### config.mk
export PLATFORM = asap7
export DESIGN_NAME = strobe_decoder_3to8_flat
export DESIGN_NICKNAME = d
export VERILOG_FILES = /design/src/rtl/decoder_pkg.sv /design/src/rtl/strobe_decoder_3to8_if.sv /design/src/rtl/decoder_3to8_comb.sv /design/src/rtl/strobe_decoder_3to8.sv /design/src/flat_wrapper.sv
export SDC_FILE = /design/constraint.sdc
export NUM_CORES = 1
export LEC_CHECK = 0
export ABC_AREA = 0
export BUFFER_PORTS_ARGS = -buffer_cell BUFx4_ASAP7_75t_R
export CAP_MARGIN = 20
export CORE_MARGIN = 0.75
export CORE_UTILIZATION = 50
export CORNER = BC
export DETAILED_ROUTE_END_ITERATION = 16
export GPL_TIMING_DRIVEN = 0
export HOLD_SLACK_MARGIN = 6.0
export PLACE_DENSITY_LB_ADDON = 0.1
export SLEW_MARGIN = 10
export SYNTH_ARGS = -nofsm -noshare
export SYNTH_HDL_FRONTEND = slang
export SYNTH_SLANG_ARGS = --single-unit
### constraint.sdc
# times in ps, capacitances in fF
create_clock -name clk -period 265 [get_ports clk]
set_clock_uncertainty 20 [all_clocks]
set_input_delay 13.25 -clock clk [delete_from_list [all_inputs] [get_ports clk]]
set_output_delay 13.25 -clock clk [all_outputs]
set_load 1 [all_outputs]
### src/rtl/decoder_pkg.sv
// Shared definitions for the 3-to-8 strobe decoder.
//   CODE_W   : width of the binary channel index
//   ONEHOT_W : width of the decoded strobe
//   CNT_W    : width of the hold/gap cycle counter
//   XFER_W   : width of the accepted-transfer counter
//   dec_state_t : IDLE (ready for a code), DRIVE (strobe held), GAP (forced zero)
package decoder_pkg;

  localparam int CODE_W   = 3;
  localparam int ONEHOT_W = 8;
  localparam int CNT_W    = 4;
  localparam int XFER_W   = 8;

  typedef enum logic [1:0] {
    IDLE  = 2'd0,
    DRIVE = 2'd1,
    GAP   = 2'd2
  } dec_state_t;

endpackage

### src/rtl/strobe_decoder_3to8_if.sv
// Handshake and strobe bus of the 3-to-8 strobe decoder.
//   in_valid / in_ready : code handshake (master -> slave / slave -> master)
//   in_code, in_en      : channel index and enable, sampled on the accepting edge
//   out_onehot          : decoded strobe
//   out_valid, done     : strobe qualifier and last-cycle pulse
//   xfer_count          : number of accepted codes (wrapping)
interface strobe_decoder_3to8_if;
  import decoder_pkg::*;

  logic                in_valid;
  logic                in_ready;
  logic [CODE_W-1:0]   in_code;
  logic                in_en;
  logic [ONEHOT_W-1:0] out_onehot;
  logic                out_valid;
  logic                done;
  logic [XFER_W-1:0]   xfer_count;

  modport master (
    output in_valid, in_code, in_en,
    input  in_ready, out_onehot, out_valid, done, xfer_count
  );

  modport slave (
    input  in_valid, in_code, in_en,
    output in_ready, out_onehot, out_valid, done, xfer_count
  );

endinterface

### src/rtl/decoder_3to8_comb.sv
// Purely combinational 3-to-8 decoder.
//   in : binary channel index
//   en : enable; when low the result is all-zero
//   y  : one-hot result (bit `in` set when enabled)
module decoder_3to8_comb
  import decoder_pkg::*;
(
  input  logic [CODE_W-1:0]   in,
  input  logic                en,
  output logic [ONEHOT_W-1:0] y
);

  localparam logic [ONEHOT_W-1:0] ONE = {{(ONEHOT_W-1){1'b0}}, 1'b1};

  // Shift a single set bit into the selected channel position.
  always_comb begin
    y = {ONEHOT_W{1'b0}};
    if (en) begin
      y = ONE << in;
    end else begin
      y = {ONEHOT_W{1'b0}};
    end
  end

endmodule

### src/rtl/strobe_decoder_3to8.sv
// Registered 3-to-8 strobe decoder with a valid/ready input handshake.
// Each accepted code produces a one-hot strobe held for HOLD_CYCLES cycles,
// followed by GAP_CYCLES forced all-zero cycles before the next code can be
// accepted.
//   clk   : rising-edge clock
//   rst_n : asynchronous active-low reset
//   flush : synchronous abort back to IDLE (transfer counter preserved)
//   bus   : slave side of strobe_decoder_3to8_if
module strobe_decoder_3to8
  import decoder_pkg::*;
#(
  parameter int HOLD_CYCLES = 2,
  parameter int GAP_CYCLES  = 1
)
(
  input  logic                  clk,
  input  logic                  rst_n,
  input  logic                  flush,
  strobe_decoder_3to8_if.slave  bus
);

  if ((HOLD_CYCLES < 1) || (HOLD_CYCLES > 15)) begin : g_bad_hold
    $error("HOLD_CYCLES must be within 1..15");
  end
  if ((GAP_CYCLES < 0) || (GAP_CYCLES > 15)) begin : g_bad_gap
    $error("GAP_CYCLES must be within 0..15");
  end

  localparam logic [CNT_W-1:0] CNT_ZERO  = {CNT_W{1'b0}};
  localparam logic [CNT_W-1:0] CNT_ONE   = {{(CNT_W-1){1'b0}}, 1'b1};
  localparam logic [CNT_W-1:0] HOLD_LOAD = CNT_W'(HOLD_CYCLES - 1);
  localparam bit               HAS_GAP   = (GAP_CYCLES > 0);
  // Only used when HAS_GAP, so the GAP_CYCLES==0 underflow never matters.
  localparam logic [CNT_W-1:0] GAP_LOAD  = HAS_GAP ? CNT_W'(GAP_CYCLES - 1) : CNT_ZERO;
  localparam logic [ONEHOT_W-1:0] STROBE_ZERO = {ONEHOT_W{1'b0}};
  localparam logic [XFER_W-1:0]   XFER_ONE    = {{(XFER_W-1){1'b0}}, 1'b1};

  dec_state_t          state_r,      next_state_s;
  logic [CNT_W-1:0]    cnt_r,        next_cnt_s;
  logic [ONEHOT_W-1:0] strobe_r,     next_strobe_s;
  logic [XFER_W-1:0]   xfer_count_r, next_xfer_count_s;
  logic                valid_r,      next_valid_s;
  logic                done_r,       next_done_s;
  logic [ONEHOT_W-1:0] dec_y_s;
  logic                ready_s;

  decoder_3to8_comb u_dec (
    .in (bus.in_code),
    .en (bus.in_en),
    .y  (dec_y_s)
  );

  assign ready_s        = (state_r == IDLE) && !flush;
  assign bus.in_ready   = ready_s;
  assign bus.out_onehot = strobe_r;
  assign bus.out_valid  = valid_r;
  assign bus.done       = done_r;
  assign bus.xfer_count = xfer_count_r;

  // Next-state, counter and registered-output computation.
  always_comb begin
    next_state_s      = state_r;
    next_cnt_s        = cnt_r;
    next_strobe_s     = strobe_r;
    next_xfer_count_s = xfer_count_r;

    if (flush) begin
      next_state_s  = IDLE;
      next_cnt_s    = CNT_ZERO;
      next_strobe_s = STROBE_ZERO;
    end else begin
      case (state_r)
        IDLE: begin
          if (bus.in_valid) begin
            // ready_s is true here since flush is low and state is IDLE.
            next_state_s      = DRIVE;
            next_cnt_s        = HOLD_LOAD;
            next_strobe_s     = dec_y_s;
            next_xfer_count_s = xfer_count_r + XFER_ONE;
          end else begin
            next_strobe_s = STROBE_ZERO;
          end
        end
        DRIVE: begin
          if (cnt_r == CNT_ZERO) begin
            next_strobe_s = STROBE_ZERO;
            if (HAS_GAP) begin
              next_state_s = GAP;
              next_cnt_s   = GAP_LOAD;
            end else begin
              next_state_s = IDLE;
              next_cnt_s   = CNT_ZERO;
            end
          end else begin
            next_cnt_s = cnt_r - CNT_ONE;
          end
        end
        GAP: begin
          next_strobe_s = STROBE_ZERO;
          if (cnt_r == CNT_ZERO) begin
            next_state_s = IDLE;
          end else begin
            next_cnt_s = cnt_r - CNT_ONE;
          end
        end
        default: begin
          next_state_s  = IDLE;
          next_cnt_s    = CNT_ZERO;
          next_strobe_s = STROBE_ZERO;
        end
      endcase
    end

    // Outputs are registered, so derive them from where the FSM is heading:
    // done marks the DRIVE cycle whose counter value is zero.
    next_valid_s = (next_state_s == DRIVE);
    if (next_valid_s && (next_cnt_s == CNT_ZERO)) begin
      next_done_s = 1'b1;
    end else begin
      next_done_s = 1'b0;
    end
  end

  // State, counters and output registers.
  always_ff @(posedge clk or negedge rst_n) begin
    if (!rst_n) begin
      state_r      <= IDLE;
      cnt_r        <= CNT_ZERO;
      strobe_r     <= STROBE_ZERO;
      xfer_count_r <= {XFER_W{1'b0}};
      valid_r      <= 1'b0;
      done_r       <= 1'b0;
    end else begin
      state_r      <= next_state_s;
      cnt_r        <= next_cnt_s;
      strobe_r     <= next_strobe_s;
      xfer_count_r <= next_xfer_count_s;
      valid_r      <= next_valid_s;
      done_r       <= next_done_s;
    end
  end

endmodule

### src/flat_wrapper.sv
// flat-port wrapper written by rule: the top's interface ports become plain ports
module strobe_decoder_3to8_flat import decoder_pkg::*;
#(
  parameter int HOLD_CYCLES = 2,
  parameter int GAP_CYCLES  = 1
)
  (clk, rst_n, flush, bus_in_valid, bus_in_code, bus_in_en, bus_in_ready, bus_out_onehot, bus_out_valid, bus_done, bus_xfer_count);
  strobe_decoder_3to8_if bus_i ();
  input  logic clk;
  input  logic rst_n;
  input  logic flush;
  input wire logic [$bits(bus_i.in_valid)-1:0] bus_in_valid;
  input wire logic [$bits(bus_i.in_code)-1:0] bus_in_code;
  input wire logic [$bits(bus_i.in_en)-1:0] bus_in_en;
  output wire logic [$bits(bus_i.in_ready)-1:0] bus_in_ready;
  output wire logic [$bits(bus_i.out_onehot)-1:0] bus_out_onehot;
  output wire logic [$bits(bus_i.out_valid)-1:0] bus_out_valid;
  output wire logic [$bits(bus_i.done)-1:0] bus_done;
  output wire logic [$bits(bus_i.xfer_count)-1:0] bus_xfer_count;
  assign bus_i.in_valid = bus_in_valid;
  assign bus_i.in_code = bus_in_code;
  assign bus_i.in_en = bus_in_en;
  assign bus_in_ready = bus_i.in_ready;
  assign bus_out_onehot = bus_i.out_onehot;
  assign bus_out_valid = bus_i.out_valid;
  assign bus_done = bus_i.done;
  assign bus_xfer_count = bus_i.xfer_count;
  strobe_decoder_3to8 #(.HOLD_CYCLES(HOLD_CYCLES), .GAP_CYCLES(GAP_CYCLES)) u_core (.clk(clk), .rst_n(rst_n), .flush(flush), .bus(bus_i));
endmodule
==> results of run 1 <==
==> worst register-to-register path: stages, from the launching register on <==
cell         delay, ps
DFFASRHQNx1         61
AND4x2              28
OR4x2               39
INVx1               23
AO32x1              25
BUFx2               14
==> through the flow <==
step                      cells  hold slack [ps]  utilization  worst slack, ps
after floorplan             140            -23.7            -             73.2
after global placement      208             2.32        0.674             63.8
after detailed placement    208             2.40        0.674             61.5
after CTS                   233             6.96        0.728             44.5
after global routing        233             7.35        0.728             36.7
final                       233             7.48        0.728             43.6
==> timing repair <==
| action | in CTS | in global routing |
|---|---|---|
| endpoints found under the hold margin | 43 | 0 |
| hold buffers | 21 | 0 |
| setup buffers | 0 | 0 |
==> cells in the mapped netlist (all sizes together) <==
cell | count | area (um^2)
OR5 | 2 | 0.233
AND4 | 7 | 0.744
AND5 | 1 | 0.292
INV | 30 | 1.31
DFFASRHQN | 23 | 8.72
OA21 | 1 | 0.102
XNOR2 | 8 | 1.33
AO22 | 1 | 0.131
OR3 | 6 | 0.612
AND3 | 3 | 0.262
NOR3 | 2 | 0.321
BUF | 3 | 0.365
AO21 | 6 | 0.525
NOR2 | 2 | 0.175
NAND2 | 4 | 0.467
OR4 | 6 | 0.685
AND2 | 6 | 0.525
AOI22 | 1 | 0.146
OA22 | 1 | 0.146
AO32 | 3 | 0.350
XOR2 | 1 | 0.160
TIEHI | 1 | 0.0437
==> final timing paths <==
kind	end	cells after the start
max	u_core.bus.out_onehot[5]$_DFFE_PN0P_	5
min	u_core.cnt_r[2]$_DFF_PN0_	5
max reg2reg	u_core.bus.out_onehot[5]$_DFFE_PN0P_	5
min reg2reg	u_core.bus.xfer_count[7]$_DFFE_PN0P_	2
max in group asynchronous	u_core.bus.out_onehot[5]$_DFFE_PN0P_	5
min in group asynchronous	u_core.cnt_r[2]$_DFF_PN0_	5
==> flip-flops by register name, indices dropped and copies added (netlist names) <==
signal and count:
u_core.bus.out_onehot 8, u_core.bus.xfer_count 8, u_core.cnt_r 4, u_core.bus.done 1, u_core.bus.out_valid 1, u_core.state_r 1
==> kinds of logic (layout without fill, tap and decap cells) <==
| family | after synthesis | count (layout) | synth area share |
|---|---|---|---|
| simple gates | 39 | 39 | 0.245 |
| buf+inv | 33 | 84 | 0.0950 |
| flops | 23 | 23 | 0.494 |
| compound gates | 13 | 13 | 0.0793 |
| xor+xnor | 9 | 9 | 0.0843 |
| other cells | 1 | 23 | 0.00248 |
==> per-layer routing <==
metal | part of all wire | wire length, um
M3 | 0.47 | 142
M4 | 0.093 | 28
M6 | 0 | 0
M7 | 0 | 0
M2 | 0.37 | 112
M5 | 0.050 | 15
==> power by group through the flow <==
stage / Sequential (mW) / Combinational, mW / Clock [mW]
final: 0.152 / 0.156 / 0.0591
after CTS: 0.152 / 0.156 / 0.0604
after detailed placement: 0.155 / 0.150 / 0
after global routing: 0.154 / 0.163 / 0.0647
after floorplan: 0.152 / 0.0973 / 0
after global placement: 0.155 / 0.149 / 0
==> final cells by class <==
type / instances / area [um^2]
Sequential cell: 23 / 8.72
Multi-Input combinational cell: 61 / 7.20
Tap cell: 42 / 1.22
Tie cell: 23 / 1.01
Buffer: 3 / 0.365
Fill cell: 174 / 9.07
Clock buffer: 4 / 0.292
Timing Repair Buffer: 47 / 4.18
Inverter: 30 / 1.31
==> metrics.md, run 1 <==
| Metric | Value |
|---|---|
| CTS tree | built |
| Gr busiest metal | M2 |
| TNS Setup | 0 ps |
| Die footprint | 55.4 um^2 |
| Starting Density | 0.529 |
| Crit path capture type | flop |
| Synth unique cells | 28 |
| Register area share after synthesis | 0.494 |
| Sw Ratio | 0.338 |
| Final setup violation count | 0 |
| Commonest non-fill, non-tap cell in the layout | INVx1 |
| Clock Sinks | 23 |
| H-tree level count | 1 |
| Power share of the combinational group | 0.424 |
| Cts repair resizes | 0 |
| Max-cap check violation count | 0 |
| Slowest cell on crit path | DFFASRHQNx1 |
| P_sw | 124 uW |
| Tmin final | between 200 and 250 ps |
| Fin crit share | 0.836 |
| Gp weighted congestion | 0.501 |
| Leak | 12.6 nW |
| Worst-skew pair later-pin latency | ~36 ps |
| N_diodes | 0 |
| Placed inst area | 22.5 um^2 |
| Seq pwr share | 0.415 |
| Crit path kind | flop to flop |
| Layout cell share with drive strength beyond 1 | 0.419 |
| Power, Total | 367 uW |
| Hold WC Path Type | primary input to flop |
| P_int | 243 uW |
| Largest stage delay, worst path | just over 60 ps |
| Worst-path cell chain | AND4x2 -> OR4x2 -> INVx1 -> AO32x1 -> BUFx2 |
| Slew headroom | 0.772 |
| DRT Pass-1 Iters | 3 |
| DP HPWL | 216 um |
| Slew @ Worst Pin | 73.0 ps |
| # IOs | 27 |
| Clock Path Buffers | 2 |
| M3 Use GR | 0.129 |
| Row cnt | 21 |
| Most frequent cells in the layout | INVx1, BUFx2, BUFx4 |
| CTS Buf Count | 3 |
| Final hold vios | 0 |
| Drt total wl | 300 um |
| Power Dens Cells | between 15000 and 20000 nW/um^2 |
| Via count | 1265 |
| PortBufs | 26 |
| HP Start | bus_in_valid |
| Nets | 200 |
| CTS clk-pin slew, worst paths | 29 ps |
| FMAX | roughly 4500 MHz |
| Max Fanout on Critical Path | 8 |
| Die height | 7.44 um |
| First-pass GRT wire length | 520 um |
| GR Layer Usage M2 | 0.171 |
| RSZ-0062 raised after global routing | no |
| Yosys warns | 1 |
| FF-to-FF setup slack | 44 ps |
| Largest net degree at the start of global routing | 24 |
| Layout area overhead | 37.8% |
| Root Buffer | BUFx2 |
| Reg2reg start | u_core.cnt_r[1]$_DFF_PN0_ |
| Die width | 7.44 um |
| Top Family by Delay on Critical Path | simple AND/OR/NAND/NOR gates |
| Avg WL per Cell | 1.29 um |
| VDD IR max | a little over 7 mV |
| Vias in the first global route | 1228 |
| Tot GR Track Use | 0.0707 |
| Slew Limit Fails | 0 |
| CP Launch Type | flop |
| Status | completed |
| Core box area | between 30 and 40 um^2 |
| Syn Area/Cell | approximately 0.15 um^2 |
| CP Buf/Inv Count | 2 |
| Final ANT Viol Nets | 0 |
| Vias per cell | 5.43 |
| Mapped cell area | 17.6 um^2 |
| Clock share of power | 0.161 |
| Worst setup path startpoint | u_core.cnt_r[1]$_DFF_PN0_ |
| Worst endpoint required time | between 200 and 300 ps |
| Mapped Cells | 118 |
| Final instance area | 24.3 um^2 |
| Arr. time, crit path | 225 ps |
| Synth Register Bits | 23 |
| DRC Markers | 0 |
| M4 Use GR | 0.0198 |
| Violation count after the first detailed-routing iteration | 36 |
| GRT Residual Overflow | 0 |
No activity file was read; power rests on OpenSTA's default activity.
==> inputs of run 2 (changes only) <==
Settings changed: ABC_AREA 0 to 1.
Clock period 265 ps to 215 ps, I/O delays scaled along.
==> run 2 against run 1 <==
Compared with the run above:
- combinational power up 61%
- first-iteration DRC count fell by 33%
- sequential power up 37%
- power grew 45%
- die area up 5.9%
- final area up 6.7%
- synthesized cell count rose by 12%
- maximum frequency increased by 11%
- core utilization shrank 1.3 points
- largest power group unchanged
==> metrics.md, run 2 <==
| Metric | Value |
|---|---|
| Clock Path Buffers | 2 (unchanged) |
| Worst-path cell chain | NAND2x1 -> NOR2x2 -> NOR3x2 -> NOR2x1 -> NOR2x1 -> NAND2x1 -> NOR2x2 (was AND4x2 -> OR4x2 -> INVx1 -> AO32x1 -> BUFx2) |
| Arr. time, crit path | 202 ps (was 225 ps) |
| Crit path kind | flop to flop (unchanged) |
| Largest stage delay, worst path | 62 ps (was 61 ps) |
| Fin crit share | 0.926 (was 0.836) |
| Final Non-Filler Cells | 253 (was 233) |
| Avg WL per Cell | 1.28 um (was 1.29 um) |
| CP Buf/Inv Count | 0 (was 2) |
| Leak | 12.8 nW (was 12.6 nW) |
| Max-cap check violation count | 0 (unchanged) |
| Synth top area share | 0.460 (was 0.494) |
| Hold WC Path Type | primary input to flop (unchanged) |
| Top cells by area, synth | DFFASRHQNx1, NOR2x1, INVx1 (was DFFASRHQNx1, INVx1, XNOR2x2) |
| Die height | 7.66 um (was 7.44 um) |
| Power Dens Cells | 20500 nW/um^2 (was 15100 nW/um^2) |
| Largest family of logic cells by synthesized area | simple AND/OR/NAND/NOR gates (unchanged) |
| Mapped cell area | 19.0 um^2 (was 17.6 um^2) |
| Layout cell share with drive strength beyond 1 | 0.397 (was 0.419) |
| Slowest cell on crit path | DFFASRHQNx1 (unchanged) |
| XOR/XNOR Fraction of Synth Area | 0.0531 (was 0.0843) |
| Placed cell count | 223 (was 208) |
| Largest net degree at the start of global routing | 24 (unchanged) |
| Post-synth ARST share | 1.00 (unchanged) |
| Setup Buffers After CTS | 0 (unchanged) |
| Starting Density | 0.523 (was 0.529) |
| Synth Register Bits | 23 (unchanged) |
| Final ANT Viol Nets | 0 (unchanged) |
| Clock Sinks | 23 (unchanged) |
| RSZ-0062 raised after global routing | no (unchanged) |
| Core box area | 36.2 um^2 (was 33.4 um^2) |
| Die footprint | 58.6 um^2 (was 55.4 um^2) |
| Worst hold slack | 11.4 ps (was 7.48 ps) |
| Die width | 7.66 um (was 7.44 um) |
| FMAX | 5020 MHz (was 4520 MHz) |
| H-tree level count | 1 (unchanged) |
| Register area share after synthesis | 0.460 (was 0.494) |
| Final hold vios | 0 (unchanged) |
| CTS tree | built (unchanged) |
| # IOs | 27 (unchanged) |
| Final setup violation count | 0 (unchanged) |
| Simple-Gate Fraction of Synth Area | 0.248 (was 0.245) |
| Crit path capture type | flop (unchanged) |
| Mapped Cells | 132 (was 118) |
| Finished Core Util | 0.716 (was 0.728) |
| Worst-skew pair later-pin latency | 35 ps (was 36 ps) |
| Layout area overhead | 36.8% (was 37.8%) |
| Via count | 1363 (was 1265) |
| Max Fanout on Critical Path | 9 (was 8) |
| P_int | 323 uW (was 243 uW) |
| GRT Residual Overflow | 0 (unchanged) |
| Top Family by Delay on Critical Path | simple AND/OR/NAND/NOR gates (unchanged) |
| Sw Ratio | 0.391 (was 0.338) |
| TNS Setup | 0 ps (unchanged) |
| Cells on worst reg2reg path | 7 (was 5) |
| P_sw | 208 uW (was 124 uW) |
| Syn Area/Cell | 0.144 um^2 (was 0.150 um^2) |
| CTS clk-pin slew, worst paths | 28 ps (was 29 ps) |
| Synth unique cells | 26 (was 28) |
| Adder-cell share of the synthesized area | 0 (unchanged) |
| Vias in the first global route | 1414 (was 1228) |
| Leading area contributor after synthesis | DFFASRHQNx1 (unchanged) |
| Worst endpoint required time | 218 ps (was 268 ps) |
| PortBufs | 25 (was 26) |
| Most numerous cell in the Yosys netlist | INVx1 (unchanged) |
| Violation count after the first detailed-routing iteration | 24 (was 36) |
| VDD IR max | 7.88 mV (was 7.05 mV) |
| Slew Limit Fails | 0 (unchanged) |
| Drt total wl | 324 um (was 300 um) |
| DRT Pass-1 Iters | 2 (was 3) |
| Row cnt | 22 (was 21) |
| N_diodes | 0 (unchanged) |
| Tmin final | 199 ps (was 221 ps) |
| CP Launch Type | flop (unchanged) |
| Root Buffer | BUFx2 (unchanged) |
| Most frequent cells after synthesis | INVx1, DFFASRHQNx1, NOR2x1 (was INVx1, DFFASRHQNx1, AND2x2, AO21x1) |
| First-pass GRT wire length | 576 um (was 520 um) |
| Slew @ Worst Pin | 75.5 ps (was 73.0 ps) |
| Critical path depth | 7 (was 5) |
| Yosys warns | 1 (unchanged) |
| Clock share of power | 0.136 (was 0.161) |
| Gp weighted congestion | 0.516 (was 0.501) |
| Vias per cell | 5.39 (was 5.43) |
| Seq pwr share | 0.392 (was 0.415) |
| Synth Flop Type | DFFASRHQNx1 (unchanged) |
| Complex-gate fraction of the synthesized area | 0.153 (was 0.0793) |
| Commonest non-fill, non-tap cell in the layout | BUFx2 (was INVx1) |
| Tot GR Track Use | 0.0770 (was 0.0707) |
| Cells on Worst Hold Path | 6 (was 5) |
| CTS Buf Count | 3 (unchanged) |
| Power share of the combinational group | 0.472 (was 0.424) |
| DRC Markers | 0 (unchanged) |
| Most frequent cells in the layout | BUFx2, INVx1, BUFx4 (was INVx1, BUFx2, BUFx4) |
| Nets | 218 (was 200) |
| Status | completed (unchanged) |
| DP HPWL | 237 um (was 216 um) |
| Slew headroom | 0.764 (was 0.772) |
==> run 2: worst paths after layout <==
check / startpoint / end / slack [ps]
max in group asynchronous: rst_n / u_core.bus.xfer_count[2]$_DFFE_PN0P_ / 144
min in group asynchronous: rst_n / u_core.cnt_r[2]$_DFF_PN0_ / 12
min reg2reg: u_core.bus.xfer_count[6]$_DFFE_PN0P_ / u_core.bus.xfer_count[6]$_DFFE_PN0P_ / 25
max: u_core.cnt_r[2]$_DFF_PN0_ / u_core.bus.done$_DFF_PN0_ / 16
min: bus_in_en / u_core.bus.out_onehot[3]$_DFFE_PN0P_ / 11
max reg2reg: u_core.cnt_r[2]$_DFF_PN0_ / u_core.bus.done$_DFF_PN0_ / 16
==> run 2: layout make-up <==
| type | count | area, um^2 |
|---|---|---|
| flip-flops and latches | 23 | 8.72 |
| multi-input cells | 77 | 8.62 |
| tie cells | 23 | 1.01 |
| well taps | 44 | 1.28 |
| plain buffers | 2 | 0.262 |
| repair buffers | 51 | 4.45 |
| clock buffers | 4 | 0.292 |
| fillers | 180 | 10.3 |
| inverters | 29 | 1.31 |
==> run 2: layer usage <==
| layer | global-route usage | part of all wire | wire (um) | vias to the layer above |
|---|---|---|---|---|
| M4 | 0.0237 | 0.090 | 29 | 16 |
| M2 | 0.163 | 0.36 | 117 | 737 |
| M6 | 0 | 0 | 0 | 0 |
| M5 | 0.0235 | 0.025 | 8 | 0 |
| M3 | 0.164 | 0.52 | 169 | 75 |
| M1 | - | - | - | 535 |
| M7 | 0 | 0 | 0 | - |
==> run 2: kinds of logic (layout without fill, tap and decap cells) <==
logic type | Yosys count | count (layout)
other | 1 | 23
AOI/OAI and AO/OA | 26 | 26
and+or+nand+nor | 45 | 45
xor gates and xnor gates | 6 | 6
buffers and inverters | 31 | 86
DFF | 23 | 23
==> run 2: metrics by stage <==
stage | worst slack [ps] | power, mW | area, um^2
after floorplan | 31.7 | 0.376 | 19.9
after global placement | 24.3 | 0.449 | 23.8
after detailed placement | 22.9 | 0.453 | 23.8
after CTS | 17.7 | 0.534 | 25.9
after global routing | 8.97 | 0.553 | 25.9
final | 15.9 | 0.531 | 25.9
==> run 2: repair_timing <==
| item | CTS | global route |
|---|---|---|
| setup endpoints to repair | 0 | 0 |
| hold buffers | 26 | 0 |
| gates resized for setup | 0 | 0 |
| endpoints found under the hold margin | 41 | 0 |
==> run 2: worst min-delay path, cell delays in order <==
cell    delay (ps)
BUFx2           10
BUFx4           17
INVx1            5
NOR2x1           5
BUFx2           15
AO32x1          17
==> run 2: power by group through the flow <==
| stage | Clock [mW] | Sequential [mW] | Combinational [mW] |
|---|---|---|---|
| after CTS | 0.0740 | 0.209 | 0.251 |
| after floorplan | 0 | 0.208 | 0.168 |
| after global routing | 0.0781 | 0.211 | 0.264 |
| after detailed placement | 0 | 0.212 | 0.241 |
| after global placement | 0 | 0.211 | 0.238 |
| final | 0.0723 | 0.208 | 0.251 |
==> inputs of run 3 (changes only) <==
Settings changed: ABC_AREA 1 to 0, HOLD_SLACK_MARGIN 6.0 to 3.0.
==> run 3 against run 2 <==
Compared with the run above:
- worst hold slack worse by 5.9 ps
- highest routed layer unchanged
- non-clock buffer count is 3 lower
- power is 15% lower
- largest power group unchanged
- worst setup slack worse by 3.8 ps
- maximum frequency is 1.9% lower
- critical path depth is 3 lower
- critical endpoint is now u_core.bus.out_onehot[5]$_DFFE_PN0P_
- core utilization is 1.4 points higher
- register-to-register slack worse by 4 ps
- die area is 5.6% lower
- wire length is 7.1% lower
==> metrics.md, run 3 (synthesis results as in run 1) <==
| Metric | Value |
|---|---|
| Status | completed (unchanged) |
| Final setup violation count | 0 (unchanged) |
| Commonest non-fill, non-tap cell in the layout | INVx1 (was BUFx2) |
| Hold WC Path Type | primary input to flop (unchanged) |
| CP Launch Type | flop (unchanged) |
| DP HPWL | 216 um (was 237 um) |
| Via count | 1274 (was 1363) |
| Wl on M2 | 114 um (was 117 um) |
| Layout filler cell count | 176 (was 180) |
| Avg WL per Cell | 1.29 um (was 1.28 um) |
| Tmin final | 203 ps (was 199 ps) |
| Layout cell share with drive strength beyond 1 | 0.419 (was 0.397) |
| Gp weighted congestion | 0.501 (was 0.516) |
| Tot GR Track Use | 0.0705 (was 0.0770) |
| Crit path kind | flop to flop (unchanged) |
| Crit path capture type | flop (unchanged) |
| Placed inst area | 22.5 um^2 (was 23.8 um^2) |
| CTS tree | built (unchanged) |
| Worst endpoint required time | 218 ps (about the same) |
| DRC Markers | 0 (unchanged) |
| Max-cap check violation count | 0 (unchanged) |
| Finished Core Util | 0.729 (was 0.716) |
| # IOs | 27 (unchanged) |
| Row cnt | 21 (was 22) |
| Die height | 7.44 um (was 7.66 um) |
| PortBufs | 26 (was 25) |
| RSZ-0062 raised after global routing | no (unchanged) |
| Vias per cell | 5.47 (was 5.39) |
| Nets | 200 (was 218) |
| Layout area overhead | 37.9% (was 36.8%) |
| CTS clk-pin slew, worst paths | 28 ps (about the same) |
| FMAX | 4930 MHz (was 5020 MHz) |
| Core box area | 33.4 um^2 (was 36.2 um^2) |
| Root Buffer | BUFx2 (unchanged) |
| Die footprint | 55.4 um^2 (was 58.6 um^2) |
| GRT Residual Overflow | 0 (unchanged) |
| First-pass GRT wire length | 515 um (was 576 um) |
| Max Fanout on Critical Path | 8 (was 9) |
| Violation count after the first detailed-routing iteration | 44 (was 24) |
| Slew @ Worst Pin | 72.2 ps (was 75.5 ps) |
| VDD IR max | 8.68 mV (was 7.88 mV) |
| Clock Path Buffers | 2 (unchanged) |
| Slew Limit Fails | 0 (unchanged) |
| Worst-skew pair later-pin latency | 36 ps (was 35 ps) |
| Clock Sinks | 23 (unchanged) |
| Slew headroom | 0.774 (was 0.764) |
| Starting Density | 0.529 (was 0.523) |
| Detail Route M4 WL | 27 um (was 29 um) |
| Final instance area | 24.3 um^2 (was 25.9 um^2) |
| Routed M3 length | 142 um (was 169 um) |
| H-tree level count | 1 (unchanged) |
| TNS Setup | 0 ps (unchanged) |
| Largest net degree at the start of global routing | 24 (unchanged) |
| Drt total wl | 301 um (was 324 um) |
| Fin crit share | 0.944 (was 0.926) |
| Vias in the first global route | 1216 (was 1414) |
| Most frequent cells in the layout | INVx1, BUFx4, BUFx2 (was BUFx2, INVx1, BUFx4) |
| Final ANT Viol Nets | 0 (unchanged) |
| Die width | 7.44 um (was 7.66 um) |
| Leak | 12.7 nW (was 12.8 nW) |
| Final hold vios | 0 (unchanged) |
| Arr. time, crit path | 206 ps (was 202 ps) |
| Power Dens Cells | 18600 nW/um^2 (was 20500 nW/um^2) |
| CTS Buf Count | 3 (unchanged) |
| DRT Pass-1 Iters | 2 (unchanged) |
| N_diodes | 0 (unchanged) |
| Cts repair resizes | 0 (unchanged) |
[run 3: cell type report]
class                      instances  area [um^2]  share of cell area
buffer                             3        0.365              0.0150
clock buffer                       4        0.292              0.0120
inverter                          30         1.31              0.0539
multi-input combinational         61         7.20               0.296
sequential                        23         8.72               0.358
tap                               42         1.22              0.0503
tie                               23         1.01              0.0413
timing repair buffer              47         4.21               0.173
[run 3: power breakdown]
group	switching [mW]	leakage [nW]	total (mW)	internal (mW)
combinational	0.0761	10.1	0.194	0.117
clock	0.0473	0.174	0.0723	0.0250
sequential	0.0292	2.46	0.187	0.158
[run 3: layer usage]
metal  vias to the layer above  global-route usage  share of wire
M1                         506                   -              -
M7                           -                   0              0
M6                           0                   0              0
M5                           0              0.0300          0.053
M4                          21              0.0176          0.090
M2                         674               0.172           0.38
M3                          73               0.129           0.47
[run 3: what timing repair did]
item                                   in CTS  in global routing
setup buffers                               0                  2
hold buffers                               19                  0
setup endpoints to repair                   0                  3
endpoints found under the hold margin      43                  0
[run 3: critical path, stage by stage, from the launching register on]
cell and delay (ps):
DFFASRHQNx1 56, AND4x2 26, OR4x2 38, INVx1 22
AO32x1 26
[run 3: per-stage QoR]
step	setup WS, ps	hold slack [ps]	cells	power, mW
final	12.1	5.53	233	0.453
after global routing	6.03	4.40	233	0.472
after global placement	13.8	-0.180	208	0.374
after floorplan	23.2	-26.2	140	0.307
after CTS	6.33	4.23	231	0.455
after detailed placement	11.5	-0.0988	208	0.376
[run 3: worst paths after layout]
| path | from | to | slack, ps | cells past startpoint |
|---|---|---|---|---|
| setup / recovery | u_core.cnt_r[1]$_DFF_PN0_ | u_core.bus.out_onehot[5]$_DFFE_PN0P_ | 12 | 4 |
| hold / removal | bus_in_code[1] | u_core.bus.out_onehot[2]$_DFFE_PN0P_ | 6 | 5 |
| setup reg to reg | u_core.cnt_r[1]$_DFF_PN0_ | u_core.bus.out_onehot[5]$_DFFE_PN0P_ | 12 | 4 |
| hold reg to reg | u_core.bus.xfer_count[7]$_DFFE_PN0P_ | u_core.bus.xfer_count[7]$_DFFE_PN0P_ | 23 | 2 |
| max in group asynchronous | rst_n | u_core.bus.out_onehot[4]$_DFFE_PN0P_ | 145 | 5 |
| min in group asynchronous | rst_n | u_core.bus.done$_DFF_PN0_ | 11 | 5 |
